[config.mk]
export PLATFORM = asap7
export DESIGN_NAME = booth_seq_ctrl
export DESIGN_NICKNAME = d
export VERILOG_FILES = /design/src/rtl/booth_pkg.sv /design/src/rtl/booth_step_unit.sv /design/src/rtl/booth_seq_ctrl.sv
export SDC_FILE = /design/constraint.sdc
export NUM_CORES = 1
export LEC_CHECK = 0
export BUFFER_PORTS_ARGS = -buffer_cell BUFx3_ASAP7_75t_R
export CORE_UTILIZATION = 58
export CORNER = BC
export CTS_BUF_LIST = BUFx4_ASAP7_75t_R BUFx8_ASAP7_75t_R
export CTS_CLUSTER_DIAMETER = 30
export DETAILED_ROUTE_END_ITERATION = 8
export PLACE_DENSITY = 0.81
export REMOVE_ABC_BUFFERS = 1
export SYNTH_ARGS = -nofsm -noshare
export SYNTH_HDL_FRONTEND = slang
export SYNTH_SLANG_ARGS = --single-unit
[constraint.sdc]
# times in ps, capacitances in fF
create_clock -name clk -period 610 [get_ports clk]
set_input_delay 122 -clock clk [delete_from_list [all_inputs] [get_ports clk]]
set_output_delay 122 -clock clk [all_outputs]
set_load 10 [all_outputs]
[src/rtl/booth_pkg.sv]
// Shared types for the sequential radix-2 Booth multiplier: FSM states,
// Booth step opcodes and the decode helper used by the step unit.
// Optional build macro: BOOTH_EARLY_TERM_EN (see booth_seq_ctrl).
package booth_pkg;

    // Controller states.
    typedef enum logic [1:0] {
        IDLE = 2'd0,
        RUN  = 2'd1,
        DONE = 2'd2
    } state_e;

    // Booth step operation selected by {Q[0], q_1}.
    typedef enum logic [1:0] {
        NOP = 2'd0,
        ADD = 2'd1,
        SUB = 2'd2
    } booth_op_e;

    // Default operand width and the step counter width that goes with it.
    // Modules with a different WIDTH derive their own counter width.
    localparam int DEF_WIDTH = 8;
    localparam int CNT_W     = $clog2(DEF_WIDTH);

    // 10 -> subtract M, 01 -> add M, 00/11 -> no arithmetic.
    function automatic booth_op_e booth_decode(input logic q0, input logic q_1);
        booth_op_e op;
        case ({q0, q_1})
            2'b10:   op = SUB;
            2'b01:   op = ADD;
            default: op = NOP;
        endcase
        return op;
    endfunction

endpackage

[src/rtl/booth_step_unit.sv]
// One radix-2 Booth step: optional add/sub of M into A, then an arithmetic
// right shift of {A, Q, q_1} by one. Purely combinational.
module booth_step_unit
    import booth_pkg::*;
#(
    parameter int WIDTH = 8
) (
    input  logic [WIDTH:0]   a_in,
    input  logic [WIDTH-1:0] q_in,
    input  logic             q1_in,
    input  logic [WIDTH:0]   m_in,
    output logic [WIDTH:0]   a_out,
    output logic [WIDTH-1:0] q_out,
    output logic             q1_out
);

    booth_op_e      op;
    logic [WIDTH:0] sum;

    // Select the Booth operation, apply it to A, then shift the triple right.
    always_comb begin
        op  = booth_decode(q_in[0], q1_in);
        sum = a_in;
        case (op)
            ADD:     sum = a_in + m_in;
            SUB:     sum = a_in - m_in;
            default: sum = a_in;
        endcase
        a_out  = {sum[WIDTH], sum[WIDTH:1]};
        q_out  = {sum[0], q_in[WIDTH-1:1]};
        q1_out = q_in[0];
    end

endmodule

[src/rtl/booth_seq_ctrl.sv]
// Iterative radix-2 Booth multiplier controller. Operands arrive on a
// valid/ready input, the recurrence runs one step per cycle in RUN, and the
// signed product is held on a valid/ready output in DONE.
//
// Handshake: a transfer happens on a rising edge where valid and ready are
// both high; a source holds valid and its data steady until that edge.
//
// Optional build macro: BOOTH_EARLY_TERM_EN. When defined, a RUN cycle whose
// remaining multiplier bits (the unconsumed part of Q plus q_1) are all equal
// finishes the remaining pure-shift steps at once and moves to DONE.
module booth_seq_ctrl
    import booth_pkg::*;
#(
    parameter int WIDTH = 8
) (
    input  logic                 clk,
    input  logic                 rst,
    input  logic                 in_valid,
    output logic                 in_ready,
    input  logic [WIDTH-1:0]     a,
    input  logic [WIDTH-1:0]     b,
    output logic                 out_valid,
    input  logic                 out_ready,
    output logic [2*WIDTH-1:0]   product,
    output logic                 busy
);

    localparam int              CW       = $clog2(WIDTH);
    localparam logic [CW-1:0]   LAST_CNT = CW'(WIDTH - 1);

    state_e               state_q, state_d;
    // A is one bit wider than the operands so that subtracting the most
    // negative multiplicand cannot overflow.
    logic [WIDTH:0]       a_q, a_d;
    logic [WIDTH-1:0]     q_q, q_d;
    logic                 q1_q, q1_d;
    logic [WIDTH:0]       m_q, m_d;
    logic [CW-1:0]        cnt_q, cnt_d;
    logic [2*WIDTH-1:0]   product_q, product_d;

    logic [WIDTH:0]       step_a;
    logic [WIDTH-1:0]     step_q;
    logic                 step_q1;

    booth_step_unit #(
        .WIDTH (WIDTH)
    ) u_step (
        .a_in   (a_q),
        .q_in   (q_q),
        .q1_in  (q1_q),
        .m_in   (m_q),
        .a_out  (step_a),
        .q_out  (step_q),
        .q1_out (step_q1)
    );

`ifdef BOOTH_EARLY_TERM_EN
    localparam logic [CW:0] W_CNT = (CW + 1)'(WIDTH);

    logic [WIDTH-1:0]           rem_mask;
    logic                       early_hit;
    logic [CW:0]                shamt;
    logic signed [2*WIDTH+1:0]  full_vec;
    logic signed [2*WIDTH+1:0]  sh_vec;

    // Detect an all-equal tail of unconsumed multiplier bits and form the
    // {A, Q, q_1} triple after all remaining shift-only steps.
    always_comb begin
        rem_mask  = {WIDTH{1'b1}} >> cnt_q;
        early_hit = q1_q ? ((q_q & rem_mask) == rem_mask)
                         : ((q_q & rem_mask) == '0);
        shamt     = W_CNT - {1'b0, cnt_q};
        full_vec  = {a_q, q_q, q1_q};
        sh_vec    = full_vec >>> shamt;
    end
`endif

    // Next-state, datapath loads and product capture.
    always_comb begin
        state_d   = state_q;
        a_d       = a_q;
        q_d       = q_q;
        q1_d      = q1_q;
        m_d       = m_q;
        cnt_d     = cnt_q;
        product_d = product_q;
        case (state_q)
            IDLE: begin
                if (in_valid) begin
                    a_d     = '0;
                    q_d     = a;
                    q1_d    = 1'b0;
                    m_d     = {b[WIDTH-1], b};
                    cnt_d   = '0;
                    state_d = RUN;
                end
            end
            RUN: begin
                a_d   = step_a;
                q_d   = step_q;
                q1_d  = step_q1;
                cnt_d = cnt_q + 1'b1;
                if (cnt_q == LAST_CNT) begin
                    product_d = {step_a[WIDTH-1:0], step_q};
                    state_d   = DONE;
                end
`ifdef BOOTH_EARLY_TERM_EN
                if (early_hit) begin
                    a_d       = sh_vec[2*WIDTH+1:WIDTH+1];
                    q_d       = sh_vec[WIDTH:1];
                    q1_d      = sh_vec[0];
                    product_d = sh_vec[2*WIDTH:1];
                    state_d   = DONE;
                end
`endif
            end
            DONE: begin
                if (out_ready) begin
                    state_d = IDLE;
                end
            end
            default: begin
                state_d = IDLE;
            end
        endcase
    end

    // State and datapath registers with synchronous reset.
    always_ff @(posedge clk) begin
        if (rst) begin
            state_q   <= IDLE;
            a_q       <= '0;
            q_q       <= '0;
            q1_q      <= 1'b0;
            m_q       <= '0;
            cnt_q     <= '0;
            product_q <= '0;
        end else begin
            state_q   <= state_d;
            a_q       <= a_d;
            q_q       <= q_d;
            q1_q      <= q1_d;
            m_q       <= m_d;
            cnt_q     <= cnt_d;
            product_q <= product_d;
        end
    end

    // Handshake and status outputs decode directly from the state register.
    always_comb begin
        in_ready  = (state_q == IDLE);
        out_valid = (state_q == DONE);
        busy      = (state_q == RUN) || (state_q == DONE);
        product   = product_q;
    end

endmodule

; After elaboration in Yosys (flattened, before gate mapping)
; Index checks and enable logic that the tools add are counted.
[classes]
addsub = 3
n_eq_ne = 10
mux = 14
reduce_logical = 7
[ops]
columns = operator, n
row1 = $pmux W9 S2, 2
row2 = $pmux W8 S2, 1
row3 = $add A9 B9 Y9, 1
row4 = $mux W9, 1
row5 = $sub A9 B9 Y9, 1
row6 = $mux W8, 1
row7 = $eq A2 B1 Y1 const B, 3
row8 = $eq A2 B2 Y1 const B, 3
row9 = $mux W2, 3
row10 = $pmux W2 S3, 1
row11 = $pmux W3 S2, 1
row12 = $reduce_and A2 Y1, 3
row13 = $ne A2 B2 Y1 const B, 2
row14 = $pmux W2 S2, 1
row15 = $add A3 B1 Y3 const B, 1
row16 = $eq A3 B3 Y1 const B, 1
row17 = $mux W3, 1
row18 = $reduce_and A3 Y1, 1
row19 = $logic_not A2 Y1, 1
row20 = $ne A2 B1 Y1 const B, 1
row21 = $pmux W1 S2, 1
row22 = $reduce_bool A2 Y1, 1
row23 = $logic_or A1 B1 Y1, 1
row24 = $mux W1, 1
[word_totals]
ff_bits = 47
inputBits = 20
out_inout_bits = 19
word_cells = 41

; Depth between registers and ports, before layout
[depth]
ltp_word = 5
mapped_depth = 13
mapped_depth_nobuf = 13

; Hierarchy
; From an unflattened synthesis, not the netlist that was laid out.
[hier_totals]
cells_unflattened = 361
hier_area_um2 = 43.565
[modules_own_cells]
columns = mod, n_inst, cells_per_inst, area_each_um2, seq_area_each_um2
row1 = booth_seq_ctrl, 1, 234, 29.729, 13.705
row2 = booth_step_unit, 1, 127, 13.836, 0.000

; Worst setup path before layout
; No wires, ideal clock.
[synth_timing]
path_kind = register to register
from = register q_q[0]
to = register a_q[6]
setup_time_ps = 15.4
arrival_ps = 305.7
t_required_ps = 594.6
slack_ps = 288.9
path_stages_with_launch = 14
path_buffers = 0
synth_period_minus_slack_ps = 321.1
path_cell_list = DFFHQNx1 INVx2 AO21x1 XOR2x2 FAx1 FAx1 INVx1 OA31x2 AO221x1 AO221x1 NAND2x1 XNOR2x1 OA211x2 AO221x1
[synth_between]
elab_chain_cells = 5
word_cells_on_any_way = 7
cone_classes = eq/ne: 4 / mux: 3
[synth_lines]
columns = element, line
row1 = from (decl), booth_seq_ctrl.sv:35  ; logic [WIDTH-1:0] q_q, q_d;
row2 = from (signal assigned), booth_seq_ctrl.sv:141  ; q_q <= q_d;
row3 = $eq A2 B1 Y1 or $eq A2 B2 Y1 (tied branches), booth_pkg.sv:28  ; case ({q0, q_1})
row4 = $pmux W2 S2 *, booth_pkg.sv:28
row5 = $eq A2 B2 Y1 or $eq A2 B1 Y1 (tied branches), booth_step_unit.sv:24  ; case (op)
row6 = $pmux W9 S2 *, booth_step_unit.sv:24
row7 = $pmux W9 S2 *, booth_seq_ctrl.sv:87  ; case (state_q)
row8 = to (signal assigned), booth_seq_ctrl.sv:132  ; a_q <= '0;
row9 = to (signal assigned), booth_seq_ctrl.sv:140  ; a_q <= a_d;
row10 = to (decl), booth_seq_ctrl.sv:34  ; logic [WIDTH:0] a_q, a_d;
; Mark *: on every way between the ends. The rest lies on a longest branch, timed or not.
; A chain may end at the register's enable or synchronous reset.

; Worst setup path in the final report
[layout_timing]
from = register state_q[0]
to = register product_q[15] (netlist: product[15])
[layout_between]
elab_chain_cells = 2
[layout_lines]
columns = element, line
row1 = from (decl), booth_seq_ctrl.sv:31  ; state_e state_q, state_d;
row2 = from (signal assigned), booth_seq_ctrl.sv:139  ; state_q <= state_d;
row3 = $eq A2 B1 Y1, booth_seq_ctrl.sv:87
row4 = $reduce_and A2 Y1 (no line), n/a
row5 = to (signal assigned), booth_seq_ctrl.sv:145  ; product_q <= product_d;
row6 = to (decl), booth_seq_ctrl.sv:39  ; logic [2*WIDTH-1:0] product_q, product_d;
; Every way passes these cells.

==> run metrics <==
Worst setup SP type register; CP arrival 397 ps; CTS tree done; achievable frequency 2820 MHz; overall die height 10.3 µm; area growth from synthesis to layout 11.5%; sequential area share after synthesis around 33%; Final Max Slew Viols 0; drt wl/cell 1.74 µm; cts hold-fix bufs 0; first-pass GRT wire length about 1100 µm; CP Capture Type register; Boundary Pins 39; Final Setup Violations 0; Max-Cap Viols 0; drt initial violations 64; gpl congestion 0.559; Crit Path Class register to register; commonest cells in the netlist DFFHQNx1, NAND2x1, INVx1, OA211x2, BUFx2; Final Critical Period ~350 ps; IO Port Bufs 38; worst-path fanout max 25; Synth area leader DFFHQNx1; flop2flop setup slack 255 ps; setup_tns 0 ps; DR vias 2830; share of the synthesized area in the top cell type 33.2%; Comb pwr share 33.2%; clock sink count 46; critical path cell sequence INVx1, NAND2x1, NOR2x1, OA211x2, AO33x2; Worst Tran Pin Value 156 ps; drt total wl 693 µm; Area contributors post-synth DFFHQNx1, OA211x2, NAND2x1; final hold violation count 0; Synth async-reset ratio 0%; max_slew headroom 51.3%; outcome completed; cell with the most instances after synthesis DFFHQNx1; Starting Density between 60 and 70%; H-tree lvl count 2; critical path data required time 652 ps; DRC viols 0; DPL Wire Length about 500 µm; P_int 0.000199 W; Hold Crit Start product[11]$_SDFFE_PP0P_; via/cell ratio slightly above 7; min-delay worst type register to register; CTS Buf Count 5; Max Buffers Root-to-Sink 2; post-route ant nets 0; Crit-path slowest cell NOR2x1; core area 66.9 µm²; maximum VDD drop between 2 and 2.5 mV; Switching Share 32.9%; # diodes 0; Setup Buffers After CTS 0; GRT Residual Overflow 0; Leakage 28.5 nW; Cell Pwr Density 6610 nW/µm²; post-synth cell types 39; WHS Path Cells 2; Main synth FF type DFFHQNx1; post-cts resize count 0; Filler cells approximately 370; Tcrit/Tclk final 58.2%; fin nets 360; Seq cells post-synth between 40 and 50; Switching Power 0.0000979 W; die span in x 10.3 µm; gr usage total 7.92%; Skew-Pair Late Insertion Delay 44 ps; Clock Power Share 24.2%; total die area 107 µm²; Syn Area/Cell 0.130 µm²; Worst R2R End product[15]$_SDFFE_PP0P_; vias in the first global route roughly 2700; largest net degree at the start of global routing 36; clk slew on worst S/H paths 21 ps; sequential cell fraction of total power 42.6%; Slowest Stage Delay on Critical Path 103 ps; RSZ-0062 raised after global routing no; post-synthesis cell area 40.3 µm²; share of layout cells above drive strength 1 39.5%; Hold EP product[11]$_SDFFE_PP0P_; row count 30; Final Skew 3.41 ps; Yosys warnings 1; WHS 42.3 ps; drt first pass iters 3; CTS root buffer BUFx4; R2R Path Start state_q[0]$_SDFFE_PP0P_; Syn Inst Count between 300 and 400; Worst R2R Path Depth 5
how the worst max path moves through the flow:
| stage | slack (ps) | cells after the start | from | end |
|---|---|---|---|---|
| after CTS | 263 | 5 | state_q[0]$_SDFFE_PP0P_ | product[15]$_SDFFE_PP0P_ |
| after global placement | 261 | 5 | state_q[0]$_SDFFE_PP0P_ | product[15]$_SDFFE_PP0P_ |
| final | 255 | 5 | state_q[0]$_SDFFE_PP0P_ | product[15]$_SDFFE_PP0P_ |
| after floorplan | 288 | 13 | q_q[0]$_SDFFE_PP0P_ | product[12]$_SDFFE_PP0P_ |
| after detailed placement | 258 | 5 | state_q[0]$_SDFFE_PP0P_ | product[15]$_SDFFE_PP0P_ |
| after global routing | 248 | 5 | state_q[0]$_SDFFE_PP0P_ | product[15]$_SDFFE_PP0P_ |
placed cells by master (no fill, tap or decap), types with 7 or more instances in the layout:
cell type  count
AO21x1         8
DFFHQNx1      46
AOI211x1       8
NAND2x1       40
INVx1         37
XOR2x2         7
NOR2x1        11
AOI21x1        7
BUFx3         38
AND2x2        14
OR3x1         12
AND3x1        10
XNOR2x2        7
OA211x2       37
critical path: cells and delay by family, from the launching register on:
| kind | cells | cell delay [ps] |
|---|---|---|
| and+or+nand+nor | 2 | 179 |
| AOI/OAI and AO/OA | 2 | 92 |
| DFF | 1 | 48 |
| buffers and inverters | 1 | 24 |
cells by family (layout without fill, tap and decap cells):
| group | Yosys count | after routing | share of synthesized area, % |
|---|---|---|---|
| compound gates | 94 | 94 | 30.3 |
| xor+xnor | 15 | 15 | 6.00 |
| fa+ha+maj | 4 | 4 | 1.66 |
| buf+inv | 56 | 84 | 7.44 |
| flops | 46 | 46 | 33.2 |
| simple gates | 96 | 96 | 21.4 |
layer usage:
layer | wire length, µm | global-route usage (%)
M2 | 271 | 17.3
M3 | 346 | 16.4
M4 | 52 | 2.32
M5 | 23 | 2.30
M6 | 0 | 0
M7 | 0 | 0
power groups by stage:
stage	logic (W)	registers (W)	clock network, W
global placement	0.0000974	0.000131	0
CTS	0.0000986	0.000127	0.0000722
detailed placement	0.0000983	0.000131	0
finish	0.0000987	0.000127	0.0000719
global route	0.000103	0.000127	0.0000748
floorplan	0.0000861	0.000130	0
state kept, by name, indices dropped and copies added (netlist names):
register / cells
product: 16
a_q: 8
m_q: 8
q_q: 8
cnt_q: 3
state_q: 2
q1_q: 1
final cells by class:
cell class / instances / area [µm²] / area share, %
flip-flops and latches: 46 / 13.4 / 29.8
multi-input cells: 209 / 23.9 / 53.2
inverters: 38 / 1.68 / 3.73
well taps: 60 / 1.75 / 3.89
clock buffers: 7 / 0.787 / 1.75
clock inverters: 1 / 0.117 / 0.259
repair buffers: 38 / 3.32 / 7.39
through the flow:
step | power [W] | area [µm²] | std cells | util, % | setup WS, ps
floorplan | 0.000216 | 39.0 | 293 | - | 288
global placement | 0.000229 | 44.1 | 391 | 65.9 | 261
finish | 0.000297 | 45.0 | 399 | 67.2 | 255
global route | 0.000305 | 45.0 | 399 | 67.2 | 248
detailed placement | 0.000230 | 44.1 | 391 | 65.9 | 258
CTS | 0.000298 | 45.0 | 399 | 67.2 | 263
No activity file was read; power rests on OpenSTA's default activity.
